<file path="src/rtl/dtc_walk_ctrl.sv">
// Sequential decision-tree walker: programmable node table, one node per clock.
// Optional macro DTC_WALK_PERF_EN adds perf_nodes / perf_cnt observability outputs.
module dtc_walk_ctrl #(
  parameter int IN_W      = 10,
  parameter int OUT_W     = 10,
  parameter int NODES     = 16,
  parameter int AW        = 4,
  parameter int FW        = 4,
  parameter int MAX_DEPTH = 16
) (
  input  logic             clk,
  input  logic             rst,
  input  logic             in_valid,
  output logic             in_ready,
  input  logic [IN_W-1:0]  inp,
  output logic             out_valid,
  input  logic             out_ready,
  output logic [OUT_W-1:0] outp,
  output logic             out_err,
  input  logic             cfg_we,
  input  logic [AW-1:0]    cfg_addr,
  input  logic             cfg_leaf,
  input  logic [FW-1:0]    cfg_feat,
  input  logic [AW-1:0]    cfg_lo,
  input  logic [AW-1:0]    cfg_hi,
  input  logic [OUT_W-1:0] cfg_val,
  output logic             busy
`ifdef DTC_WALK_PERF_EN
  ,
  output logic [AW:0]      perf_nodes,
  output logic [31:0]      perf_cnt
`endif
);

  // state | meaning
  // IDLE  | waiting for a sample, table writable
  // WALK  | visiting one node per cycle
  // DONE  | result presented until out_ready
  typedef enum logic [1:0] {IDLE, WALK, DONE} state_t;

  localparam int SW = $clog2(MAX_DEPTH + 1);
  localparam int PW = 2 ** FW;

  state_t r_state, w_next;

  logic             r_leaf [NODES];
  logic [FW-1:0]    r_feat [NODES];
  logic [AW-1:0]    r_lo   [NODES];
  logic [AW-1:0]    r_hi   [NODES];
  logic [OUT_W-1:0] r_val  [NODES];

  logic [IN_W-1:0]  r_sample;
  logic [AW-1:0]    r_ptr;
  logic [SW-1:0]    r_steps;
  logic [OUT_W-1:0] r_outp;
  logic             r_err;

  logic             w_leaf;
  logic [FW-1:0]    w_feat;
  logic [PW-1:0]    w_pad;
  logic             w_bit;
  logic             w_last;
  logic             w_cfg_wr;

  assign w_leaf   = r_leaf[r_ptr];
  assign w_feat   = r_feat[r_ptr];
  // Zero-padding the sample makes out-of-range feature indices read as 0.
  assign w_pad    = {{(PW - IN_W){1'b0}}, r_sample};
  assign w_bit    = w_pad[w_feat];
  assign w_last   = (r_steps == SW'(MAX_DEPTH - 1));
  assign w_cfg_wr = (r_state == IDLE) && cfg_we;

  assign in_ready  = (r_state == IDLE);
  assign out_valid = (r_state == DONE);
  assign busy      = (r_state != IDLE);
  assign outp      = r_outp;
  assign out_err   = r_err;

  always_ff @(posedge clk) begin
    if (rst) r_state <= IDLE;
    else     r_state <= w_next;
  end

  always_comb begin
    w_next = r_state;
    case (r_state)
      IDLE:    if (in_valid) w_next = WALK;
      WALK:    if (w_leaf || w_last) w_next = DONE;
      DONE:    if (out_ready) w_next = IDLE;
      default: w_next = IDLE;
    endcase
  end

  always_ff @(posedge clk) begin
    if (rst) begin
      for (int i = 0; i < NODES; i++) begin
        r_leaf[i] <= 1'b1;
        r_feat[i] <= '0;
        r_lo[i]   <= '0;
        r_hi[i]   <= '0;
        r_val[i]  <= '0;
      end
      r_sample <= '0;
      r_ptr    <= '0;
      r_steps  <= '0;
      r_outp   <= '0;
      r_err    <= 1'b0;
    end else begin
      if (w_cfg_wr) begin
        r_leaf[cfg_addr] <= cfg_leaf;
        r_feat[cfg_addr] <= cfg_feat;
        r_lo[cfg_addr]   <= cfg_lo;
        r_hi[cfg_addr]   <= cfg_hi;
        r_val[cfg_addr]  <= cfg_val;
      end
      case (r_state)
        IDLE: begin
          if (in_valid) begin
            r_sample <= inp;
            r_ptr    <= '0;
            r_steps  <= '0;
          end
        end
        WALK: begin
          if (w_leaf) begin
            r_outp <= r_val[r_ptr];
            r_err  <= 1'b0;
          end else if (w_last) begin
            r_outp <= '0;
            r_err  <= 1'b1;
          end else begin
            r_ptr   <= w_bit ? r_hi[r_ptr] : r_lo[r_ptr];
            r_steps <= r_steps + 1'b1;
          end
        end
        default: ;
      endcase
    end
  end

`ifdef DTC_WALK_PERF_EN
  logic [AW:0] r_nodes;
  logic [31:0] r_cnt;

  always_ff @(posedge clk) begin
    if (rst) begin
      r_nodes <= '0;
      r_cnt   <= '0;
    end else begin
      // On abort steps is MAX_DEPTH-1, so steps+1 covers both outcomes.
      if ((r_state == WALK) && (w_leaf || w_last))
        r_nodes <= (AW+1)'(r_steps + 1'b1);
      if ((r_state == DONE) && out_ready && (r_cnt != 32'hFFFF_FFFF))
        r_cnt <= r_cnt + 32'd1;
    end
  end

  assign perf_nodes = r_nodes;
  assign perf_cnt   = r_cnt;
`endif

endmodule
</file>
<file path="config.mk">
export PLATFORM = ihp-sg13g2
export DESIGN_NAME = dtc_walk_ctrl
export DESIGN_NICKNAME = d
export VERILOG_FILES = /design/src/rtl/dtc_walk_ctrl.sv
export SDC_FILE = /design/constraint.sdc
export NUM_CORES = 1
export LEC_CHECK = 0
export BUFFER_PORTS_ARGS = -buffer_cell sg13g2_buf_2
export CORE_ASPECT_RATIO = 0.9
export CORE_UTILIZATION = 44
export CTS_CLUSTER_SIZE = 6
export DETAILED_ROUTE_END_ITERATION = 10
export PLACE_DENSITY = 0.66
export REMOVE_ABC_BUFFERS = 1
export SYNTH_ARGS = -nofsm -noshare
export SYNTH_HDL_FRONTEND = slang
export SYNTH_SLANG_ARGS = --single-unit
</file>
<file path="constraint.sdc">
create_clock -name clk -period 2.1 [get_ports clk]
set_input_delay 0.42 -clock clk [delete_from_list [all_inputs] [get_ports clk]]
set_output_delay 0.42 -clock clk [all_outputs]
set_load 0.005 [all_outputs]
</file>
## Yosys cells after proc, flatten, opt, wreduce, memory -nomap -nowiden

Memories as Yosys holds them, arrays and structs flattened. A register that Yosys moved wholly into a read port is not among the register bits.
Index checks and enable logic that the tools add are counted.

- Register bits after elaboration: 32
- Bits in writable memories: 368
- Bits of input ports: 42
- Output and inout bits: 14
- Word-level logic and storage cells: 85
- Memories: 5

- Add/sub/neg operators: 1
- Order comparisons: 1
- Equal/unequal tests: 8
- Multiplexer cells: 49
- Reductions and logical operators: 15

Memories:

| name | depth | bits a word | read ports | clocked after Yosys merged registers in | wr ports | line | source |
|---|---|---|---|---|---|---|---|
| r_val | 16 | 10 | 1 | 1 | 16 | 50 | `logic [OUT_W-1:0] r_val [NODES];` |
| r_feat | 16 | 4 | 1 | 1 | 16 | 47 | `logic [FW-1:0] r_feat [NODES];` |
| r_hi | 16 | 4 | 1 | 1 | 16 | 49 | `logic [AW-1:0] r_hi [NODES];` |
| r_lo | 16 | 4 | 1 | 1 | 16 | 48 | `logic [AW-1:0] r_lo [NODES];` |
| r_leaf | 16 | 1 | 1 | 1 | 16 | 46 | `logic r_leaf [NODES];` |

Operators with widths:

| operator | count |
|---|---|
| $mux W4 | 22 |
| $mux W10 | 3 |
| $mux W5 | 3 |
| $mux W1 | 14 |
| $reduce_or A4 Y1 | 3 |
| $pmux W5 S2 | 1 |
| $reduce_or A10 Y1 | 1 |
| $ne A2 B2 Y1 const B | 4 |
| $pmux W4 S2 | 1 |
| $mux W2 | 3 |
| $pmux W2 S3 | 1 |
| $reduce_bool A2 Y1 | 3 |
| $add A5 B1 Y5 const B | 1 |
| $eq A5 B4 Y1 const B | 1 |
| $lt A4 B5 Y1 const B | 1 |
| $bmux W1 S4 | 1 |
| $reduce_and A2 Y1 | 2 |
| $reduce_and A4 Y1 | 1 |
| $reduce_and A3 Y1 | 1 |
| $eq A2 B1 Y1 const B | 1 |
| $eq A2 B2 Y1 const B | 1 |
| $logic_not A2 Y1 | 1 |
| $ne A2 B1 Y1 const B | 1 |
| $logic_and A1 B1 Y1 | 1 |
| 2 further kinds | 2 |

## Logic depth before layout (Yosys ltp)

Gate-level depths: netlist (run 1).

- Word-level depth: 8
- Gate-level depth with buffers: 11
- Mapped depth without buffers: 7

## Worst setup path before layout (run 1)

No wires, ideal clock.

- Path type: register to register
- Start point: register (tool-made name)
- End point: register (tool-made name)
- Library setup time: 130 ps
- Arrival time: 1,461 ps
- Required time: 1,970 ps
- Slack: 509 ps
- Cell stages (with the launch flop): 11
- Buffers on the path: 3
- Period minus slack after synthesis: 1,591 ps
- Cells stage by stage: dfrbpq_1 > buf_16 > mux4_1 > mux2_1 > mux2_2 > buf_8 > mux4_1 > a221oi_1 > buf_8 > or3_1 > nand3_1

==> summary.md, run 1 <==
| Metric | Value |
|---|---|
| Status | finished, violations left |
| # setup viols final | 0 |
| Row count | 72 |
| Largest family of logic cells by synthesized area | simple AND/OR/NAND/NOR gates |
| Non-filler instance count after layout | 2,542 |
| 1st-pass router iterations | 4 |
| Vias per cell | between 5 and 6 |
| Gpl congestion | 0.449 |
| Complex-gate fraction of the synthesized area | 0.0782 |
| Antenna cell count | 0 |
| Total power | 20.6 mW |
| Clock insertion delay at the later pin of the skew report | 0.33 ns |
| Leak Pwr | 2670 nW |
| Count of final hold-check violations | 0 |
| IO Port Bufs | 55 |
| Failing checks | max-fanout violations |
| Storage element area | roughly 20,000 um^2 |
| Die height | 311 um |
| Critical path required time | 2.29 ns |
| Upper clock frequency limit | 507 MHz |
| Initial cell density of the core | 0.447 |
| Bufs on Longest Clock Path | 3 |
| Worst clock skew on the final layout | 0.00665 ns |
| CP arrival | between 2 and 2.5 ns |
| GRT Overall Usage | 0.0928 |
| Setup Buffers After CTS | 0 |
| Share of cells above drive strength 1 | 0.0834 |
| Vias in the first global route | 15,800 |
| CTS Sinks | 404 |
| Multi-input combinational cell area | approximately 15,000 um^2 |
| Worst Slack Setup Final | between 0.1 and 0.15 ns |
| Critical path class | reg -> reg |
| Ratio of total power to cell area | 454 nW/um^2 |
| Synthesis-to-finish area growth | 21.8% |
| Maximum capacitance violations | 0 |
| Register-to-register path setup slack | 0.13 ns |
| Register clock-pin slew on the reported worst setup and hold paths | 0.02 ns |
| Tmin final | between 1.5 and 2 ns |
| Dominant cell by count in the synthesized netlist | sg13g2_dfrbpq_1 |
| DPL Wire Length | 55,900 um |
| Worst setup SP type | flip-flop |
| Full die area | roughly 110,000 um^2 |
| Starting DRC count in detailed routing | 742 |
| Post-synthesis simple-gate area fraction | 0.169 |
| First-pass GRT wire length | 116,000 um |
| Pins over their fanout limit | 1 |
| Post-synthesis share of cell area spent on xor and xnor gates | 0 |
| Tapcells inserted | 0 |
| CTS tree | done |
| H-tree lvl count | 4 |
| Top cells by count, synth | 404 x sg13g2_dfrbpq_1, 305 x sg13g2_nand2_1, 279 x sg13g2_o21ai_1 |
| Total number of vias | approximately 15,000 |
| Pin count of the biggest net entering global routing | 17 |
| Worst ir drop on vdd | between 9 and 10 mV |
| Ys flop type | sg13g2_dfrbpq_1 |
| Clock tree root buffer cell | sg13g2_buf_16 |
| RSZ-0062 raised after global routing | no |
| Top-level I/O count | 56 |
| Leading cell types by total area after synthesis | sg13g2_dfrbpq_1 53%, sg13g2_mux4_1 12%, sg13g2_o21ai_1 6.8% |
| Max-slew violation count | 0 |
| WL final | 75,800 um |
| Cell type with the highest aggregate area in the netlist | sg13g2_dfrbpq_1 |
| Mux cell area share after synthesis | 0.163 |
| Number of fill cells in the layout | between 4,000 and 5,000 |
| Unique masters post-synth | 31 |
| YS warnings | 1 |
| Pre-CTS setup slack | 0.0884 ns |
| Final ANT Viol Nets | 0 |
| Post-synthesis sequential area ratio | 0.531 |
| Core area | 83,300 um^2 |
| Final net count | 2,573 |
| Class of the tightest hold or removal check | in -> reg |
| Overall overflow remaining after global route | 0 |
| Area share of the leading cell type in the synthesized netlist | 0.531 |
| Post-synthesis instance area | 37,200 um^2 |
| WL/cell | 29.8 um |
| Post-route DRC | 0 |
| Syn Inst Count | 1,899 |
| Biggest fanout along the worst timing path | 8 |
| Element type at the critical path end | flip-flop |
| Placed Cells incl. Taps | 2,444 |
| Overall die width | around 340 um |
| Total clock buffers created by CTS | 85 |
| Worst relative slew slack | 0.779 |
| Initial antenna violation count | 0 |
| Average instance area after synthesis | 19.6 um^2 |
| Synthesized flop and latch total | 404 |
| Post-route fraction of the period consumed by the critical path | 0.939 |
| Worst Tran Pin Value | roughly 0.55 ns |
| Post-Route Utilization | 0.544 |
[report_power, final]
part           switching, mW  internal [mW]
Clock                   2.78           6.69
Combinational          0.348          0.218
Sequential            0.0345           10.5
Total                   3.16           17.4
[repair_timing]
action / in CTS / in global routing
resized for setup: 0 / 1
hold buffers: 0 / 0
setup endpoints to repair: 0 / 6
[cell usage in the layout (no fill, tap or decap), drive strengths merged]
master | netlist | final
inv | 9 | 10
nor4 | 1 | 1
nand2b | 268 | 268
a21oi | 38 | 38
nand4 | 1 | 1
buf | 207 | 446
nand3 | 21 | 21
nor2 | 20 | 20
tiehi | 1 | 404
mux4 | 114 | 114
a221oi | 1 | 1
o21ai | 279 | 279
and2 | 6 | 6
a22oi | 1 | 1
nor2b | 94 | 94
or3 | 4 | 4
a21o | 1 | 1
nand3b | 5 | 5
nand2 | 305 | 305
mux2 | 95 | 95
dfrbpq | 404 | 404
nor3 | 23 | 23
or4 | 1 | 1
[per-stage QoR]
step / TNS (ns) / cell area [um^2] / hold slack [ns]
3_3_place_gp: 0 / 41000 / 0.266
2_1_floorplan: -72.22 / 38000 / 0.253
3_5_place_dp: 0 / 41000 / 0.273
4_1_cts: 0 / 45400 / 0.208
6_report: 0 / 45400 / 0.265
5_1_grt: 0 / 45400 / 0.214
[worst paths after layout]
kind | startpoint | endpoint | cells past startpoint
max | flip-flop | flip-flop | 8
min | cfg_val[3] | r_val[4][3]$_SDFFCE_PN0P_ | 3
max reg2reg | flip-flop | flip-flop | 8
min reg2reg | r_steps[4]$_SDFFE_PP0P_ | r_steps[4]$_SDFFE_PP0P_ | 2
[layer usage]
| layer | up-vias | wire length, um | global-route usage |
|---|---|---|---|
| Metal2 | 6983 | 40800 | 0.227 |
| Metal1 | 7764 | - | - |
| Metal5 | - | 0 | 0 |
| Metal4 | 0 | 1520 | 0.000395 |
| Metal3 | 253 | 33400 | 0.150 |
[logic make-up (layout without fill, tap and decap cells)]
group	count (synthesis)	after routing
flip-flops	404	404
other	1	404
buffers and inverters	216	456
AND/OR/NAND/NOR	749	749
AO/OA/AOI/OAI	320	320
multiplexers	209	209
[flip-flops by register name (all words and copies together), names as in the netlist, named ones only]
name / flops
r_ptr: 4
out_err: 1
r_val: 160
r_leaf: 16
r_state: 2
r_lo: 64
outp: 10
r_steps: 5
r_feat: 64
r_hi: 64
r_sample: 10
[cell type report]
type	instances	area share
flip-flops and latches	404	0.436
clock inverters	1	0.000240
multi-input cells	1278	0.336
inverters	9	0.00108
repair buffers	349	0.0647
clock buffers	97	0.0970
tie cells	404	0.0646
[critical path, stage by stage (launching register included)]
cell             delay, ns
sg13g2_dfrbpq_1       0.33
sg13g2_buf_2          0.23
sg13g2_buf_2          0.21
sg13g2_mux2_2         0.22
sg13g2_mux4_1         0.27
sg13g2_a221oi_1       0.16
sg13g2_buf_2          0.19
sg13g2_or3_1          0.13
sg13g2_nand3_1        0.09
(Power assumes the default switching activity.)
==> inputs of run 2 (changes only) <==
--- a/config.mk
+++ b/config.mk
@@ -7,11 +7,12 @@
 export LEC_CHECK = 0
 export BUFFER_PORTS_ARGS = -buffer_cell sg13g2_buf_2
 export CORE_ASPECT_RATIO = 0.9
-export CORE_UTILIZATION = 44
+export CORE_UTILIZATION = 40
 export CTS_CLUSTER_SIZE = 6
 export DETAILED_ROUTE_END_ITERATION = 10
-export PLACE_DENSITY = 0.66
+export PLACE_DENSITY = 0.61
 export REMOVE_ABC_BUFFERS = 1
+export SKIP_LAST_GASP = 1
 export SYNTH_ARGS = -nofsm -noshare
 export SYNTH_HDL_FRONTEND = slang
 export SYNTH_SLANG_ARGS = --single-unit
==> summary.md, run 2 (synthesis gave the netlist of run 1 again) <==
| Metric | Value |
|---|---|
| CP arrival | 2.13 ns (was 2.16 ns) |
| Post-Route Utilization | 0.491 (was 0.544) |
| First-pass GRT wire length | 113,000 um (was 116,000 um) |
| Pre-CTS setup slack | 0.0845 ns (was 0.0884 ns) |
| Worst clock skew on the final layout | 0.00815 ns (was 0.00665 ns) |
| Vias in the first global route | 15,400 (was 15,800) |
| WL final | 74,000 um (was 75,800 um) |
| Bufs on Longest Clock Path | 3 (unchanged) |
| Post-layout instance area | 45,300 um^2 (was 45,400 um^2) |
| RSZ-0062 raised after global routing | no (unchanged) |
| Top-level I/O count | 56 (unchanged) |
| Die height | 324 um (was 311 um) |
| Worst relative slew slack | 0.814 (was 0.779) |
| Count of final hold-check violations | 0 (unchanged) |
| Upper clock frequency limit | 515 MHz (was 507 MHz) |
| Post-CTS Resized | 0 (unchanged) |
| Full die area | 116,000 um^2 (was 106,000 um^2) |
| Tapcells inserted | 0 (unchanged) |
| Row count | 76 (was 72) |
| Register-to-register path setup slack | 0.16 ns (was 0.13 ns) |
| Class of the tightest hold or removal check | in -> reg (unchanged) |
| Worst setup SP type | flip-flop (unchanged) |
| Gpl congestion | 0.457 (was 0.449) |
| Final ANT Viol Nets | 0 (unchanged) |
| Worst Slack Setup Final | 0.157 ns (was 0.129 ns) |
| Initial antenna violation count | 0 (unchanged) |
| Cell depth of the worst flop-to-flop path | 7 (was 8) |
| Global Route Metal3 Usage | 0.138 (was 0.150) |
| Total clock buffers created by CTS | 85 (unchanged) |
| Vias per cell | 5.78 (was 5.90) |
| Hold Path Cell Cnt | 3 (unchanged) |
| Pin count of the biggest net entering global routing | 17 (unchanged) |
| Synthesis-to-finish area growth | 21.6% (was 21.8%) |
| Post-Route Setup TNS | 0 ns (unchanged) |
| Final net count | 2,560 (was 2,573) |
| Total number of vias | 14,600 (was 15,000) |
| WL/cell | 29.3 um (was 29.8 um) |
| Commonest non-fill, non-tap cells in the layout | 404 x sg13g2_dfrbpq_1, 404 x sg13g2_tiehi, 305 x sg13g2_nand2_1 (unchanged) |
| Layer carrying the most global-route usage | Metal2 (unchanged) |
| Share of cells above drive strength 1 | 0.0917 (was 0.0834) |
| Cts-stage hold buffer count | 0 (unchanged) |
| Antenna cell count | 0 (unchanged) |
| Element type at the critical path end | flip-flop (unchanged) |
| Area after DPL | 40,900 um^2 (was 41,000 um^2) |
| Overall die width | 357 um (was 342 um) |
| H-tree lvl count | 4 (unchanged) |
| Critical path required time | 2.29 ns (about the same) |
| Maximum capacitance violations | 0 (unchanged) |
| 1st-pass router iterations | 5 (was 4) |
| # setup viols final | 0 (unchanged) |
| Failing checks | max-fanout violations (unchanged) |
| Ratio of total power to cell area | 454 nW/um^2 (about the same) |
| Biggest fanout along the worst timing path | 8 (unchanged) |
| Setup Buffers After CTS | 0 (unchanged) |
| Initial cell density of the core | 0.404 (was 0.447) |
| GRT Metal4 Usage | 0.00123 (was 0.000395) |
| Reg with most FFs | r_val (unchanged) |
| Clock insertion delay at the later pin of the skew report | 0.33 ns (about the same) |
| Clock tree root buffer cell | sg13g2_buf_16 (unchanged) |
| DPL Wire Length | 55,000 um (was 55,900 um) |
| Core area | 92,300 um^2 (was 83,300 um^2) |
| Pins over their fanout limit | 1 (unchanged) |
| Status | finished, violations left (unchanged) |
| Register clock-pin slew on the reported worst setup and hold paths | 0.02 ns (about the same) |
| Worst Tran Pin Value | 0.466 ns (was 0.553 ns) |
| GRT Overall Usage | 0.0833 (was 0.0928) |
| Leak Pwr | 3210 nW (was 2670 nW) |
| IO Port Bufs | 55 (unchanged) |
| Metal2 track demand over resource | 0.199 (was 0.227) |
| Critical path class | reg -> reg (unchanged) |
| CTS Sinks | 404 (unchanged) |
| Max-slew violation count | 0 (unchanged) |
| Worst ir drop on vdd | 8.75 mV (was 9.13 mV) |
| Post-route DRC | 0 (unchanged) |
| Worst hold slack | 0.265 ns (about the same) |
| Flip-flop count of the largest register, all copies and words added | 160 (unchanged) |
| Starting DRC count in detailed routing | 701 (was 742) |
| Overall overflow remaining after global route | 0 (unchanged) |
| Post-route fraction of the period consumed by the critical path | 0.925 (was 0.939) |
| Number of fill cells in the layout | 5,116 (was 4,335) |
| Tmin final | 1.94 ns (was 1.97 ns) |
| CTS tree | done (unchanged) |
==> run 2: cell types whose count changed in the layout (fill, tap and decap cells not counted), sizes merged <==
cell | previous run | this run
buf | 446 | 433
==> run 2: layer usage <==
layer / vias to the layer above / wire length (um)
Metal2: 6721 / 39600
Metal1: 7733 / -
Metal4: 3 / 966
Metal5: - / 35
Metal3: 158 / 33400
==> run 2: power by group <==
group	switching [mW]	total [mW]	internal (mW)
logic	0.336	0.552	0.216
registers	0.0338	10.5	10.5
clock network	2.78	9.47	6.69
==> run 2: critical path, stage by stage (launching register included) <==
cell             delay (ns)
sg13g2_dfrbpq_1        0.22
sg13g2_buf_1           0.27
sg13g2_buf_1           0.44
sg13g2_mux4_1          0.35
sg13g2_mux4_1          0.27
sg13g2_and2_1          0.11
sg13g2_o21ai_1         0.04
sg13g2_nand3_1         0.10
==> run 2: area by class of cell <==
cell class	instances	area, um^2	area share
clock buffers	97	4400	0.0971
clock inverters	1	10.9	0.000240
inverters	9	49.0	0.00108
multi-input cells	1278	15300	0.337
flip-flops and latches	404	19800	0.437
tie cells	404	2930	0.0647
repair buffers	336	2850	0.0630
==> run 2: how the worst min path moves through the flow <==
stage	from	endpoint	slack, ns
2_1_floorplan	r_steps[4]$_SDFFE_PP0P_	r_steps[4]$_SDFFE_PP0P_	0.25
3_3_place_gp	r_steps[4]$_SDFFE_PP0P_	r_steps[4]$_SDFFE_PP0P_	0.27
4_1_cts	cfg_val[8]	r_val[15][8]$_SDFFCE_PN0P_	0.21
6_report	cfg_hi[0]	r_hi[8][0]$_SDFFCE_PN0P_	0.26
5_1_grt	cfg_val[1]	r_val[10][1]$_SDFFCE_PN0P_	0.23
3_5_place_dp	r_steps[4]$_SDFFE_PP0P_	r_steps[4]$_SDFFE_PP0P_	0.27
==> run 2: per-stage QoR <==
stage | power, mW | cells
2_1_floorplan | 10.9 | 2095
6_report | 20.6 | 2529
3_5_place_dp | 11.2 | 2431
4_1_cts | 20.6 | 2529
3_3_place_gp | 11.2 | 2431
5_1_grt | 21.0 | 2529
==> inputs of run 3 (changes only) <==
--- a/config.mk
+++ b/config.mk
@@ -10,9 +10,11 @@
 export CORE_UTILIZATION = 40
 export CTS_CLUSTER_SIZE = 6
 export DETAILED_ROUTE_END_ITERATION = 10
-export PLACE_DENSITY = 0.61
+export HOLD_SLACK_MARGIN = 0.03
+export PLACE_DENSITY_LB_ADDON = 0.08
 export REMOVE_ABC_BUFFERS = 1
 export SKIP_LAST_GASP = 1
 export SYNTH_ARGS = -nofsm -noshare
 export SYNTH_HDL_FRONTEND = slang
 export SYNTH_SLANG_ARGS = --single-unit
+export TNS_END_PERCENT = 30
==> summary.md, run 3 (synthesis gave the netlist of run 1 again) <==
| Metric | Value |
|---|---|
| Number of fill cells in the layout | 5,201 (was 5,116) |
| Worst setup SP type | flip-flop (unchanged) |
| Final ANT Viol Nets | 0 (unchanged) |
| Row count | 76 (unchanged) |
| Pin count of the biggest net entering global routing | 17 (unchanged) |
| Bufs on Longest Clock Path | 3 (unchanged) |
| Clock insertion delay at the later pin of the skew report | 0.33 ns (about the same) |
| Failing checks | max-fanout violations (unchanged) |
| Post-CTS Resized | 0 (unchanged) |
| Maximum capacitance violations | 0 (unchanged) |
| Full die area | 116,000 um^2 (unchanged) |
| Critical path class | reg -> reg (unchanged) |
| 1st-pass router iterations | 5 (unchanged) |
| Highest cell delay on the worst timing path | 0.37 ns (was 0.44 ns) |
| Cts-stage hold buffer count | 0 (unchanged) |
| Worst relative slew slack | 0.824 (was 0.814) |
| Total power | 20.6 mW (about the same) |
| Register clock-pin slew on the reported worst setup and hold paths | 0.02 ns (about the same) |
| Worst hold slack | 0.264 ns (was 0.265 ns) |
| Clock tree root buffer cell | sg13g2_buf_16 (unchanged) |
| Core area | 92,300 um^2 (unchanged) |
| Critical path cell sequence | buf_2 -> mux4_1 -> nor3_1 -> or4_1 -> nor2_1 -> a221oi_1 -> buf_1 -> or3_1 -> nand3_1 (was buf_1 -> buf_1 -> mux4_1 -> mux4_1 -> and2_1 -> o21ai_1 -> nand3_1) |
| RSZ-0062 raised after global routing | no (unchanged) |
| Starting DRC count in detailed routing | 539 (was 701) |
| Vias per cell | 5.76 (was 5.78) |
| # setup viols final | 0 (unchanged) |
| Worst ir drop on vdd | 19.5 mV (was 8.75 mV) |
| Multi-input combinational cell area | 15,300 um^2 (unchanged) |
| Initial cell density of the core | 0.404 (unchanged) |
| Final net count | 2,565 (was 2,560) |
| GRT Overall Usage | 0.0889 (was 0.0833) |
| Total number of vias | 14,600 (about the same) |
| IO Port Bufs | 55 (unchanged) |
| Overall die width | 357 um (unchanged) |
| Ratio of total power to cell area | 455 nW/um^2 (was 454 nW/um^2) |
| Flip-flop count of the largest register, all copies and words added | 160 (unchanged) |
| Post-route fraction of the period consumed by the critical path | 0.931 (was 0.925) |
| Top-level I/O count | 56 (unchanged) |
| Class of the tightest hold or removal check | in -> reg (unchanged) |
| Upper clock frequency limit | 511 MHz (was 515 MHz) |
| Worst path slowest cell | sg13g2_dfrbpq_1 (was sg13g2_buf_1) |
| CTS tree | done (unchanged) |
| Vias in the first global route | 15,600 (was 15,400) |
| Overall overflow remaining after global route | 0 (unchanged) |
| Max-slew violation count | 0 (unchanged) |
| Total clock buffers created by CTS | 85 (unchanged) |
| Tmin final | 1.96 ns (was 1.94 ns) |
| Count of final hold-check violations | 0 (unchanged) |
| Tapcells inserted | 0 (unchanged) |
| Storage element area | 19,800 um^2 (unchanged) |
| Antenna cell count | 0 (unchanged) |
| Commonest non-fill, non-tap cells in the layout | 404 x sg13g2_dfrbpq_1, 404 x sg13g2_tiehi, 305 x sg13g2_nand2_1 (unchanged) |
| Reg with most FFs | r_val (unchanged) |
| Gpl congestion | 0.450 (was 0.457) |
| Initial antenna violation count | 1 (was 0) |
| H-tree lvl count | 4 (unchanged) |
| Leak Pwr | 3200 nW (was 3210 nW) |
| Biggest fanout along the worst timing path | 8 (unchanged) |
| Status | finished, violations left (unchanged) |
| CTS Sinks | 404 (unchanged) |
| Setup Buffers After CTS | 0 (unchanged) |
| Worst clock skew on the final layout | 0.00823 ns (was 0.00815 ns) |
| Die height | 324 um (unchanged) |
| Post-route DRC | 0 (unchanged) |
| CP arrival | 2.13 ns (about the same) |
| Synthesis-to-finish area growth | 21.6% (about the same) |
| WL final | 78,600 um (was 74,000 um) |
| WL/cell | 31.0 um (was 29.3 um) |
| Critical path required time | 2.28 ns (was 2.29 ns) |
| First-pass GRT wire length | 118,000 um (was 113,000 um) |
| Pins over their fanout limit | 1 (unchanged) |
| Worst Tran Pin Value | 0.442 ns (was 0.466 ns) |
| DPL Wire Length | 58,500 um (was 55,000 um) |
| Share of cells above drive strength 1 | 0.0860 (was 0.0917) |
| Element type at the critical path end | flip-flop (unchanged) |
## run 3: worst max-delay path: cells and delay by family (launching register included)
| family | cells | cell delay [ns] |
|---|---|---|
| AND/OR/NAND/NOR | 5 | 0.54 |
| buffers and inverters | 2 | 0.45 |
| flip-flops | 1 | 0.37 |
| multiplexers | 1 | 0.27 |
| AO/OA/AOI/OAI | 1 | 0.17 |
## run 3: power breakdown
group	internal, mW	switching [mW]	total [mW]
Clock	6.69	2.80	9.49
Sequential	10.5	0.0339	10.5
Combinational	0.216	0.342	0.559
Total	17.4	3.17	20.6
## run 3: stage by stage
stage | cells | worst slack (ns) | setup TNS [ns] | util | instance area [um^2]
after floorplan | 2095 | -2.19 | -72.22 | - | 38000
after global placement | 2436 | 0.116 | 0 | 0.443 | 40900
after detailed placement | 2436 | 0.118 | 0 | 0.443 | 40900
after CTS | 2534 | 0.103 | 0 | 0.491 | 45300
after global routing | 2534 | 0.00932 | 0 | 0.491 | 45300
final | 2534 | 0.145 | 0 | 0.491 | 45300
## run 3: cell type report
class                   instances  share of cell area
multi-input cells            1278               0.337
clock inverters                 1            0.000240
inverters                       9             0.00108
repair buffers                341              0.0631
tie cells                     404              0.0647
clock buffers                  97              0.0971
flip-flops and latches        404               0.437
## run 3: path summary, 6_finish.rpt
path              depth (start not counted)                     from  slack (ns)                   endpoint
setup / recovery                          9                flip-flop        0.14                  flip-flop
setup reg to reg                          9                flip-flop        0.14                  flip-flop
hold / removal                            3               cfg_val[7]        0.26  r_val[6][7]$_SDFFCE_PN0P_
hold reg to reg                           2  r_steps[4]$_SDFFE_PP0P_        0.27    r_steps[4]$_SDFFE_PP0P_
## run 3: routing by layer
| metal | global-route usage | wire (um) | up-vias | share of wire |
|---|---|---|---|---|
| Metal5 | 0 | 6 | - | 0.000076 |
| Metal1 | - | - | 7750 | - |
| Metal4 | 0.000868 | 875 | 2 | 0.011 |
| Metal2 | 0.205 | 40800 | 6723 | 0.52 |
| Metal3 | 0.153 | 36900 | 120 | 0.47 |
